File: src/rtl/score_arbiter_pkg.sv
// rtl/score_arbiter_pkg.sv - shared constants, FSM encoding and helpers for score_arbiter
//
// Purpose: one place for the requester count, score width, BCD limits and
// the arbiter FSM state encoding, imported by every score_arbiter file.
// Ports: none (package).

package score_arbiter_pkg;

  localparam int NUM_REQ = 4;
  localparam int DIGITS  = 4;

  localparam logic [3:0]  BCD_MAX_DIGIT = 4'd9;
  localparam logic [15:0] SCORE_MAX     = 16'h9999;

  typedef enum logic [1:0] {
    ST_IDLE = 2'd0,
    ST_ADD  = 2'd1,
    ST_DONE = 2'd2
  } state_e;

  // Amount nibbles above 9 are not valid BCD; treat them as the largest digit.
  function automatic logic [3:0] clamp_digit(input logic [3:0] d);
    return (d > BCD_MAX_DIGIT) ? BCD_MAX_DIGIT : d;
  endfunction

endpackage

File: src/rtl/score_arbiter_bcd_digit_adder.sv
// rtl/score_arbiter_bcd_digit_adder.sv - combinational single BCD digit adder
//
// Purpose: adds two BCD digits and a carry-in, producing a BCD sum digit
// and a decimal carry-out. Inputs are assumed to be valid BCD (0..9).
// Ports:
//   a_i    [3:0]  first BCD digit
//   b_i    [3:0]  second BCD digit
//   cin_i         carry in
//   sum_o  [3:0]  BCD sum digit
//   cout_o        decimal carry out

module bcd_digit_adder
  import score_arbiter_pkg::*;
(
  input  logic [3:0] a_i,
  input  logic [3:0] b_i,
  input  logic       cin_i,
  output logic [3:0] sum_o,
  output logic       cout_o
);

  logic [4:0] raw;
  logic [4:0] adj;

  always_comb begin
    raw = {1'b0, a_i} + {1'b0, b_i} + {4'b0000, cin_i};
    adj = raw - 5'd10;
    if (raw > {1'b0, BCD_MAX_DIGIT}) begin
      sum_o  = adj[3:0];
      cout_o = 1'b1;
    end else begin
      sum_o  = raw[3:0];
      cout_o = 1'b0;
    end
  end

endmodule

File: src/rtl/score_arbiter.sv
// rtl/score_arbiter.sv - round-robin arbiter feeding a digit-serial BCD score accumulator
//
// Purpose: grants one of NUM_REQ requesters at a time, adds its BCD amount to
// the shared score one digit per cycle through a single time-shared digit
// adder, then pulses ACK to that requester for one cycle.
// Build option: define SCORE_ARBITER_SAT_EN to saturate the score at 9999 on
// overflow; otherwise the score wraps modulo 10000.
// Ports:
//   clk_i               clock, all state on rising edge
//   rst_ni              asynchronous active-low reset
//   clear_i             synchronous score clear, overrides everything else
//   req_i   [NUM_REQ-1:0]    per-requester add request (level, held until ack)
//   amt_i   [4*NUM_REQ-1:0]  per-requester BCD amount, nibble i for requester i
//   ack_o   [NUM_REQ-1:0]    one-hot completion pulse
//   score_o [4*DIGITS-1:0]   BCD score, [3:0] = units
//   busy_o              high whenever the FSM is not idle
//   overflow_o          sticky carry-out-of-top-digit flag

module score_arbiter
  import score_arbiter_pkg::*;
#(
  parameter int NUM_REQ = score_arbiter_pkg::NUM_REQ,
  parameter int DIGITS  = score_arbiter_pkg::DIGITS
) (
  input  logic                   clk_i,
  input  logic                   rst_ni,
  input  logic                   clear_i,
  input  logic [NUM_REQ-1:0]     req_i,
  input  logic [4*NUM_REQ-1:0]   amt_i,
  output logic [NUM_REQ-1:0]     ack_o,
  output logic [4*DIGITS-1:0]    score_o,
  output logic                   busy_o,
  output logic                   overflow_o
);

  state_e      state_q, state_d;
  logic [1:0]  digit_q, digit_d;
  logic [1:0]  grant_q, grant_d;
  logic [1:0]  ptr_q, ptr_d;
  logic [3:0]  amt_q, amt_d;
  logic        carry_q, carry_d;
  logic [15:0] shadow_q, shadow_d;
  logic [15:0] score_q, score_d;
  logic        ovf_q, ovf_d;

  logic        grant_found;
  logic [1:0]  grant_idx;
  logic [1:0]  cand;

  logic [3:0]  add_a, add_b, add_sum;
  logic        add_cin, add_cout;

  // Round-robin search: candidates ptr+1, ptr+2, ... wrapping, with the last
  // granted requester checked last.
  always_comb begin
    grant_found = 1'b0;
    grant_idx   = ptr_q;
    cand        = 2'd0;
    for (int k = 1; k <= NUM_REQ; k++) begin
      cand = ptr_q + 2'(k);
      if (!grant_found && req_i[cand]) begin
        grant_found = 1'b1;
        grant_idx   = cand;
      end
    end
  end

  // Digit 0 brings in the amount; higher digits only propagate the carry.
  always_comb begin
    add_a   = score_q[{digit_q, 2'b00} +: 4];
    add_b   = (digit_q == 2'd0) ? amt_q : 4'd0;
    add_cin = (digit_q == 2'd0) ? 1'b0 : carry_q;
  end

  bcd_digit_adder u_digit_adder (
    .a_i    (add_a),
    .b_i    (add_b),
    .cin_i  (add_cin),
    .sum_o  (add_sum),
    .cout_o (add_cout)
  );

  always_comb begin
    state_d  = state_q;
    digit_d  = digit_q;
    grant_d  = grant_q;
    ptr_d    = ptr_q;
    amt_d    = amt_q;
    carry_d  = carry_q;
    shadow_d = shadow_q;
    score_d  = score_q;
    ovf_d    = ovf_q;

    unique case (state_q)
      ST_IDLE: begin
        if (grant_found) begin
          state_d = ST_ADD;
          digit_d = 2'd0;
          grant_d = grant_idx;
          ptr_d   = grant_idx;
          amt_d   = clamp_digit(amt_i[{grant_idx, 2'b00} +: 4]);
          carry_d = 1'b0;
        end
      end

      ST_ADD: begin
        shadow_d[{digit_q, 2'b00} +: 4] = add_sum;
        carry_d = add_cout;
        if (digit_q == 2'(DIGITS - 1)) begin
          // Publish the whole result at once; the top digit comes straight
          // from the adder since the shadow copy is only written this edge.
          state_d = ST_DONE;
`ifdef SCORE_ARBITER_SAT_EN
          score_d = add_cout ? SCORE_MAX : {add_sum, shadow_q[11:0]};
`else
          score_d = {add_sum, shadow_q[11:0]};
`endif
          if (add_cout) begin
            ovf_d = 1'b1;
          end
        end else begin
          digit_d = digit_q + 2'd1;
        end
      end

      ST_DONE: begin
        state_d = ST_IDLE;
      end

      default: begin
        state_d = ST_IDLE;
      end
    endcase

    // Clear discards any in-flight add; the requester still holds its request
    // and is simply arbitrated again. The round-robin pointer is kept.
    if (clear_i) begin
      state_d = ST_IDLE;
      score_d = '0;
      ovf_d   = 1'b0;
      ptr_d   = ptr_q;
    end
  end

  always_ff @(posedge clk_i or negedge rst_ni) begin
    if (!rst_ni) begin
      state_q  <= ST_IDLE;
      digit_q  <= 2'd0;
      grant_q  <= 2'd0;
      ptr_q    <= 2'd3;
      amt_q    <= 4'd0;
      carry_q  <= 1'b0;
      shadow_q <= 16'h0000;
      score_q  <= 16'h0000;
      ovf_q    <= 1'b0;
    end else begin
      state_q  <= state_d;
      digit_q  <= digit_d;
      grant_q  <= grant_d;
      ptr_q    <= ptr_d;
      amt_q    <= amt_d;
      carry_q  <= carry_d;
      shadow_q <= shadow_d;
      score_q  <= score_d;
      ovf_q    <= ovf_d;
    end
  end

  assign ack_o      = (state_q == ST_DONE) ? (NUM_REQ'(1) << grant_q) : '0;
  assign score_o    = score_q;
  assign busy_o     = (state_q != ST_IDLE);
  assign overflow_o = ovf_q;

endmodule

File: config.mk
export PLATFORM = ihp-sg13g2
export DESIGN_NAME = score_arbiter
export DESIGN_NICKNAME = d
export VERILOG_FILES = /design/src/rtl/score_arbiter_pkg.sv /design/src/rtl/score_arbiter_bcd_digit_adder.sv /design/src/rtl/score_arbiter.sv
export SDC_FILE = /design/constraint.sdc
export NUM_CORES = 1
export LEC_CHECK = 0
export BUFFER_PORTS_ARGS = -buffer_cell sg13g2_buf_2
export CORE_ASPECT_RATIO = 0.9
export CORE_MARGIN = 17
export CORE_UTILIZATION = 38
export DETAILED_ROUTE_END_ITERATION = 7
export GPL_TIMING_DRIVEN = 1
export SYNTH_ARGS = -nofsm -noshare
export SYNTH_HDL_FRONTEND = slang
export SYNTH_SLANG_ARGS = --single-unit
export TNS_END_PERCENT = 1
File: constraint.sdc
create_clock -name clk_i -period 1.5 [get_ports clk_i]
set_input_delay 0.15 -clock clk_i [delete_from_list [all_inputs] [get_ports clk_i]]
set_output_delay 0.15 -clock clk_i [all_outputs]
set_load 0.02 [all_outputs]
==> flow_summary.ini, run 1 <==
[logic_synthesis]
yosysMostFrequentCell = nand2_1
synth.cell_area_mm2 = 0.00425
synthCells = 245
yosys.area.top_type_share_pct = 48.5
ys.flop_type = dfrbpq_1
yosys_register_bits = 42
avgSynthCellArea_um2 = 17.3
syn_nets = 268
yosysUniqueCellTypes = 28
ys.warnings.count = 1
yosys.area.top_type = dfrbpq_1
yosysSeqAreaShare_pct = 48.5
synth_common_cells = 44 x nand2_1, 42 x dfrbpq_1, 30 x a21oi_1
synthTopCellsByArea = dfrbpq_1 48%, nand2_1 7.5%, a21oi_1 6.4%

[grt]
grt-ovfl-total = 0
grt_max_degree = 9
grt_pass1_wl_mm = 13.3
grt_pass1_vias = 2099
grt_antenna_before_repair = 0
grt.total_usage_pct = 5.99

[status]
violations = setup timing
outcome = complete, but fails checks

[worst_hold_path]
hold_class = in -> reg
min_path_cells = 2
min_from = clear_i
min_to = score_o[10]

[cells_and_area]
final_layout_size_suffix_gt1_share_pct = 21.1
multiInputGateArea_mm2 = 0.00200
nFillCells = 654
nNetsFinal = 374
seqCellArea_mm2 = 0.00206
area_delta_synth_final_pct = 22.1
antenna_cells = 0
fin_cells = 355

[floorplanning]
start_util_pct = 39.0
fp.dieH_um = 134
core_mm2 = 0.0109
rows = 26
dieWidth_um = 145
die_area_mm2 = 0.0195
ios = 45
taps = 0

[clock_network]
clk_latency_ps = 220
cts_tree = done
cts_sinks = 42
htreeDepth = 3
cts_hold_buf = 0
cts-root-buf = buf_4
cts.path.max_buffers = 2
clk_pin_slew_ps = 40
numCtsBuffers = 9

[setup_path]
arrival_ps = 1680
endpoint_kind = flop
r2r_start = digit_q[1]
worstPathRequired_ps = 1590
cp-start-kind = flop
crit_path_start = digit_q[1]
regToRegSetupSlack_ps = -100
crit_path_max_fanout = 5
r2r-end = shadow_q[1]
crit_type = reg -> reg
worst_r2r_path_depth = 10

[timing]
drv_slew = 0
tightest_slew_ps = 343
final-hold-violation-count = 0
maxSlewHeadroom_pct = 86.3
fin_skew_ps = 2.52
fmax_mhz = 627
post-route-min-period_ps = 1600
drv_fanout = 0
layout_setup_ws_ps = -95.9
fin_crit_sh_pct = 106
setup-violations-final = 13
rsz0062_at_grt = yes

[power_and_ir_drop]
seq_power_share_pct = 57.7
sw_frac_of_total_pct = 24.4
switchingPower_uw = 856
p_clk_share_pct = 13.8
peakVddDrop_mv = 8.37
p_int_mw = 2.65
report.power.total_mw = 3.51
power.density_mw_per_mm2 = 677
comb_power_share_pct = 28.5
p_leak_nw = 381

[flow_run]
max-cap-violations = 0

[drt]
wire_per_inst_um = 23.8
drt_wl_total_mm = 8.43
route.detailed.drc = 0
routed-wl-metal3_mm = 3.41
wl_metal2_mm = 4.86
first_pass_iters = 4
routed_via_density = 5.87
vias = 2083
metal4_length_um = 157
drt-initial-drc-count = 95
ant_nets = 0

[placed_design]
hpwlAfterDp_mm = 6.85
gp_congestion = 0.453
dp_cells = 334
io_buffer_count = 44
[cells by family (layout without fill, tap and decap cells)]
logic type,count (synthesis),count (layout),synth area share (%)
XOR/XNOR,11,11,3.76
buffers and inverters,22,132,4.83
AO/OA/AOI/OAI,57,57,13.0
AND/OR/NAND/NOR,93,93,18.1
flip-flops,42,42,48.5
multiplexers,20,20,11.9
[cell usage in the layout (no fill, tap or decap), types with 11 or more instances in the layout]
cell type  netlist  final
buf_2            0     53
buf_1            7     51
nand2_1         44     43
dfrbpq_1        42     40
a21oi_1         30     28
o21ai_1         18     18
inv_1           10     16
nor2_1          15     14
mux2_1          12     12
buf_4            2     11
[power by group through the flow]
stage               Clock [mW]  Combinational [mW]  Sequential (mW)
floorplan                    0               0.728             2.01
global placement             0               0.944             2.04
finish                   0.486                1.00             2.03
detailed placement           0               0.963             2.04
global route             0.537                1.10             2.05
CTS                      0.495               0.979             2.03
[layout make-up]
cell class                 instances  share of cell area, %
clock inverter                     6                  0.630
timing repair buffer             107                   17.4
multi-input combinational        181                   38.6
clock buffer                       9                   2.52
sequential                        42                   39.8
inverter                          10                   1.05
[critical path, stage by stage, from the launching register on]
cell      delay [ps]
dfrbpq_2         230
mux4_1           270
buf_2            100
xor2_1           110
mux2_1           140
o21ai_1          120
buf_1            110
a21oi_2           70
xor2_1           110
buf_2            110
o21ai_1           90
[sequential cells by signal, summed over array words and instances (netlist names)]
register    cells
shadow_q       12
grant_q         2
state_q         2
digit_q         2
overflow_o      1
amt_q           4
carry_q         1
ptr_q           2
score_o        16
[metal layers]
layer | GRT usage, % | share of wire, % | vias up
Metal1 | - | - | 1109
Metal2 | 16.0 | 58 | 944
Metal3 | 8.94 | 40 | 30
Metal4 | 0 | 1.9 | 0
Metal5 | 0 | 0 | -
[how the worst max path moves through the flow]
stage	endpoint	depth (start not counted)	slack, ps
floorplan	shadow_q[9]	9	4
global placement	shadow_q[5]	9	-40
detailed placement	shadow_q[5]	9	-90
CTS	shadow_q[2]	10	-30
global route	shadow_q[1]	10	-150
finish	shadow_q[1]	10	-100
[stage by stage]
stage               worst slack (ps)  hold WS, ps  util, %  cell area [µm²]  setup TNS, ps
floorplan                       4.07          247        -             4250              0
global placement               -37.0          271     45.2             4920           -207
detailed placement             -91.4          281     45.2             4920           -557
CTS                            -34.4         86.2     46.9             5110           -274
global route                    -145         77.0     47.6             5180          -1540
finish                         -95.9         90.2     47.6             5180           -606
[timing repair]
item,CTS,global route
endpoints found under the setup margin,11,15
pin swaps,5,9
gates cloned,0,0
setup buffers,2,4
gates resized for setup,4,8
(Power assumes the default switching activity.)
==> run 2: changes to the inputs <==
- CORE_UTILIZATION: 38 -> 46
- CTS_BUF_LIST: unset -> sg13g2_buf_8
- PLACE_DENSITY: unset -> 0.71
- TNS_END_PERCENT: 1 -> unset
==> run 2 against run 1 <==
Against the previous run:
- the run still ends with setup timing unresolved
- total power up 10%
- non-clock buffer count is 4 higher
- hold slack better by 18 ps
- largest cell class unchanged
- fmax rose by 1.1%
- sequential share of layout area down 1.1 points
- utilization grew 13 points
- highest routed layer unchanged
- critical path depth stayed put
==> flow_summary.ini, run 2 (synthesis results as in run 1) <==
[timing]
tightest_slew_ps = 338
layout_setup_ws_ps = -78.8
final-hold-violation-count = 0
drv_slew = 0
fmax_mhz = 633
fin_setup_tns_ps = -306
post-route-min-period_ps = 1580
maxSlewHeadroom_pct = 86.5
fin_skew_ps = 2.74
fin_crit_sh_pct = 105
rsz0062_at_grt = yes
drv_fanout = 0
setup-violations-final = 8

[clock_network]
cts_sinks = 42
clk_pin_slew_ps = 30
htreeDepth = 3
cts_hold_buf = 0
cts_tree = done
cts-root-buf = buf_8
cts.path.max_buffers = 2
numCtsBuffers = 9
clk_latency_ps = 170

[cells_and_area]
final_cell_mix = 57 x buf_1, 51 x buf_2, 44 x nand2_1, 40 x dfrbpq_1, 22 x a21oi_1
nNetsFinal = 378
final_layout_size_suffix_gt1_share_pct = 21.7
fin_util_pct = 60.9
finalInstanceArea_mm2 = 0.00534
area_delta_synth_final_pct = 25.7
antenna_cells = 0
largest_register_ffs = 16
final_common_cell = buf_1

[setup_path]
cp-start-kind = flop
worst_r2r_path_depth = 10
worstPathCellList = mux4_1 > buf_1 > xor2_1 > mux2_1 > o21ai_1 > buf_2 > buf_1 > and4_1 > a221oi_1 > o21ai_1
crit_path_max_fanout = 4
cp_slowest_cell = mux4_1
cp_num_buf_inv = 3
crit_family = multiplexers
regToRegSetupSlack_ps = -80
crit_cells = 10
cpPeakStageDelay_ps = 270
crit_end = shadow_q[3]
crit_type = reg -> reg
worstPathRequired_ps = 1540
r2r-end = shadow_q[3]
r2r_start = digit_q[1]
crit_path_start = digit_q[1]
endpoint_kind = flop
arrival_ps = 1620

[drt]
routed_via_density = 5.88
wl_metal2_mm = 5.07
drt_wl_total_mm = 8.80
wire_per_inst_um = 24.5
vias = 2111
first_pass_iters = 4
drt-initial-drc-count = 73
top_layer = Metal4
ant_nets = 0
route.detailed.drc = 0
metal4_length_um = 245
routed-wl-metal3_mm = 3.49

[grt]
grt_pass1_vias = 2223
grt_max_degree = 9
grt_antenna_before_repair = 0
grt-ovfl-total = 0
grt_pass1_wl_mm = 13.9
grt.total_usage_pct = 7.37

[placed_design]
post_dp_cell_area_mm2 = 0.00495
hpwlAfterDp_mm = 6.98
gp_congestion = 0.455
io_buffer_count = 44

[floorplanning]
rows = 23
fp.dieH_um = 125
taps = 0
ios = 45
dieWidth_um = 135
start_util_pct = 48.4
core_mm2 = 0.00876
die_area_mm2 = 0.0169

[worst_hold_path]
hold_class = in -> reg

[flow_run]
max-cap-violations = 0

[power_and_ir_drop]
power.density_mw_per_mm2 = 725
p_leak_nw = 247
peakVddDrop_mv = 5.16

[status]
outcome = complete, but fails checks
violations = setup timing
[run 2: metrics by stage]
| stage | instances | hold slack, ps | power, mW | setup slack, ps |
|---|---|---|---|---|
| 3_3_place_gp | 336 | 272 | 3.00 | -79.0 |
| 2_1_floorplan | 245 | 247 | 2.74 | 4.07 |
| 3_5_place_dp | 336 | 279 | 3.03 | -123 |
| 4_1_cts | 356 | 104 | 3.79 | -52.1 |
| 5_1_grt | 359 | 96.5 | 4.06 | -167 |
| 6_report | 359 | 108 | 3.87 | -78.8 |
[run 2: how the worst min path moves through the flow]
stage	startpoint	to	cells after the start	slack [ps]
2_1_floorplan	rst_ni	amt_q[0]	0	250
3_3_place_gp	shadow_q[2]	shadow_q[2]	2	270
3_5_place_dp	shadow_q[1]	shadow_q[1]	2	280
4_1_cts	clear_i	score_o[8]	2	100
5_1_grt	clear_i	score_o[8]	2	100
6_report	clear_i	score_o[4]	2	110
[run 2: layout make-up]
type	count	area [µm²]
clock buffers	9	212
clock inverters	6	32.7
fillers	465	3430
inverters	10	54.4
multi-input cells	181	2030
flip-flops and latches	42	2060
repair buffers	111	947
[run 2: what timing repair did]
| item | CTS | global route |
|---|---|---|
| setup endpoints to repair | 14 | 15 |
| resized for setup | 3 | 13 |
| setup buffers | 6 | 4 |
| pin swaps | 5 | 7 |
| cloned | 0 | 0 |
[run 2: per-layer routing]
| metal | vias up | global-route usage, % |
|---|---|---|
| Metal1 | 1116 | - |
| Metal2 | 953 | 19.4 |
| Metal3 | 42 | 10.9 |
| Metal4 | 0 | 0.0541 |
| Metal5 | - | 0 |
[run 2: worst register-to-register path, stage delays in order (launching register included)]
cell      delay [ps]
dfrbpq_2         220
mux4_1           270
buf_1             90
xor2_1           110
mux2_1           130
o21ai_1          100
buf_2            130
buf_1            100
and4_1           160
a221oi_1          50
o21ai_1           90
[run 2: where the power goes]
part	internal (mW)	switching, mW	total [mW]
registers	1.90	0.129	2.03
logic	0.579	0.519	1.10
clock network	0.452	0.290	0.742
total	2.94	0.937	3.87
==> run 3: changes to the inputs <==
- PLACE_DENSITY: 0.71 -> 0.7
==> run 3 against run 2 <==
Against the previous run:
- the flow still finishes with violations (setup timing)
- fmax down 4.4%
- setup slack worse by 72 ps
- sequential share of layout area shrank 0.53 points
- hold slack better by 29 ps
- final cell count increased by 1.4%
- non-clock buffer count is 5 higher
- critical path depth did not move
- first-iteration DRC count is 37% higher
- global-route usage down 0.44 points
- register-to-register slack worse by 70 ps
- count of clock-buffer cells in the layout unchanged
- clock power is 0.8% higher
- largest power group unchanged
==> flow_summary.ini, run 3 (synthesis results as in run 1) <==
[status]
outcome = complete, but fails checks
violations = setup timing

[placed_design]
gp_congestion = 0.452
post_dp_cell_area_mm2 = 0.00497
post-place-ws_ps = -114
io_buffer_count = 44
hpwlAfterDp_mm = 6.85

[drt]
vias = 2202
metal4_length_um = 251
wire_per_inst_um = 24.5
route.detailed.drc = 0
wl_metal2_mm = 4.93
top_layer = Metal4
drt-initial-drc-count = 100
first_pass_iters = 4
ant_nets = 0
routed_via_density = 6.05
routed-wl-metal3_mm = 3.74
drt_wl_total_mm = 8.92

[grt]
grt-ovfl-total = 0
grt_pass1_vias = 2160
grt.total_usage_pct = 6.93
grt_pass1_wl_mm = 13.4
grt_antenna_before_repair = 0
grt_max_degree = 9

[power_and_ir_drop]
sw_frac_of_total_pct = 24.4
switchingPower_uw = 955
seq_power_share_pct = 52.0
p_leak_nw = 244
report.power.total_mw = 3.91
p_clk_share_pct = 19.1
peakVddDrop_mv = 5.84
comb_power_share_pct = 28.9
p_int_mw = 2.96
power.density_mw_per_mm2 = 723

[timing]
final-hold-violation-count = 0
fin_setup_tns_ps = -1340
tightest_slew_ps = 329
fmax_mhz = 606
drv_fanout = 0
fin_skew_ps = 2.64
drv_slew = 0
maxSlewHeadroom_pct = 86.9
post-route-min-period_ps = 1650
layout_setup_ws_ps = -151
fin_crit_sh_pct = 110
setup-violations-final = 14
rsz0062_at_grt = yes

[worst_hold_path]
hold_class = in -> reg
min_path_cells = 2
min_from = clear_i
min_to = score_o[8]

[clock_network]
clk_latency_ps = 170
cts-root-buf = buf_8
cts_sinks = 42
cts_hold_buf = 0
htreeDepth = 3
clk_pin_slew_ps = 30
numCtsBuffers = 9
cts_tree = done
cts.path.max_buffers = 2

[cells_and_area]
largest_register_ffs = 16
finalInstanceArea_mm2 = 0.00541
seqCellArea_mm2 = 0.00206
area_delta_synth_final_pct = 27.5
multiInputGateArea_mm2 = 0.00204
nNetsFinal = 383
antenna_cells = 0
final_layout_size_suffix_gt1_share_pct = 23.9
final_cell_mix = 56 x buf_2, 56 x buf_1, 43 x nand2_1, 40 x dfrbpq_1, 21 x a21oi_1
nFillCells = 445

[setup_path]
arrival_ps = 1690
r2r-end = shadow_q[1]
worst_r2r_path_depth = 10
endpoint_kind = flop
worstPathRequired_ps = 1540
regToRegSetupSlack_ps = -150
r2r_start = digit_q[1]
crit_path_max_fanout = 4
crit_type = reg -> reg
cp-start-kind = flop

[floorplanning]
start_util_pct = 48.4
dieWidth_um = 135
core_mm2 = 0.00876
rows = 23
fp.dieH_um = 125
die_area_mm2 = 0.0169
taps = 0
ios = 45

[flow_run]
max-cap-violations = 0
## run 3: routing by layer
layer	up-vias	GRT usage [%]
Metal1	1121	-
Metal2	1033	17.2
Metal3	48	11.1
Metal4	0	0.0270
Metal5	-	0
## run 3: worst max-delay path by stage
| stage | from | endpoint | slack [ps] | depth (start not counted) |
|---|---|---|---|---|
| floorplan | score_o[1] | shadow_q[9] | 4 | 9 |
| global placement | digit_q[1] | shadow_q[5] | -70 | 11 |
| detailed placement | digit_q[1] | score_o[13] | -110 | 10 |
| CTS | digit_q[1] | shadow_q[5] | -60 | 10 |
| global route | digit_q[1] | shadow_q[7] | -220 | 10 |
| finish | digit_q[1] | shadow_q[1] | -150 | 10 |
## run 3: through the flow
step / utilization, % / instances / hold WS (ps)
floorplan: - / 245 / 247
global placement: 56.7 / 337 / 274
detailed placement: 56.7 / 337 / 281
CTS: 60.3 / 356 / 136
global route: 61.8 / 364 / 137
finish: 61.8 / 364 / 137
## run 3: worst max-delay path, cell delays in order (launching register included)
cell      delay (ps)
dfrbpq_2         220
mux4_1           270
buf_2             90
xor2_1           100
mux2_1           130
o21ai_1          190
buf_1            130
a21oi_2           70
xor2_1           110
buf_2            120
o21ai_1           80
## run 3: final cells by class
type	count	share of cell area, %
Inverter	10	1.01
Timing Repair Buffer	116	18.6
Clock inverter	6	0.603
Clock buffer	9	3.92
Sequential cell	42	38.1
Multi-Input combinational cell	181	37.7
## run 3: repair_timing
item                                    in CTS  in global routing
resized for setup                            9                 11
pin swaps                                    7                  9
setup buffers                                5                  9
endpoints found under the setup margin      13                 14
## run 3: power groups by stage
stage | combinational [mW] | sequential, mW | clock, mW
after floorplan | 0.728 | 2.01 | 0
after global placement | 0.976 | 2.04 | 0
after detailed placement | 0.995 | 2.05 | 0
after CTS | 1.04 | 2.03 | 0.754
after global routing | 1.23 | 2.06 | 0.802
final | 1.13 | 2.03 | 0.748
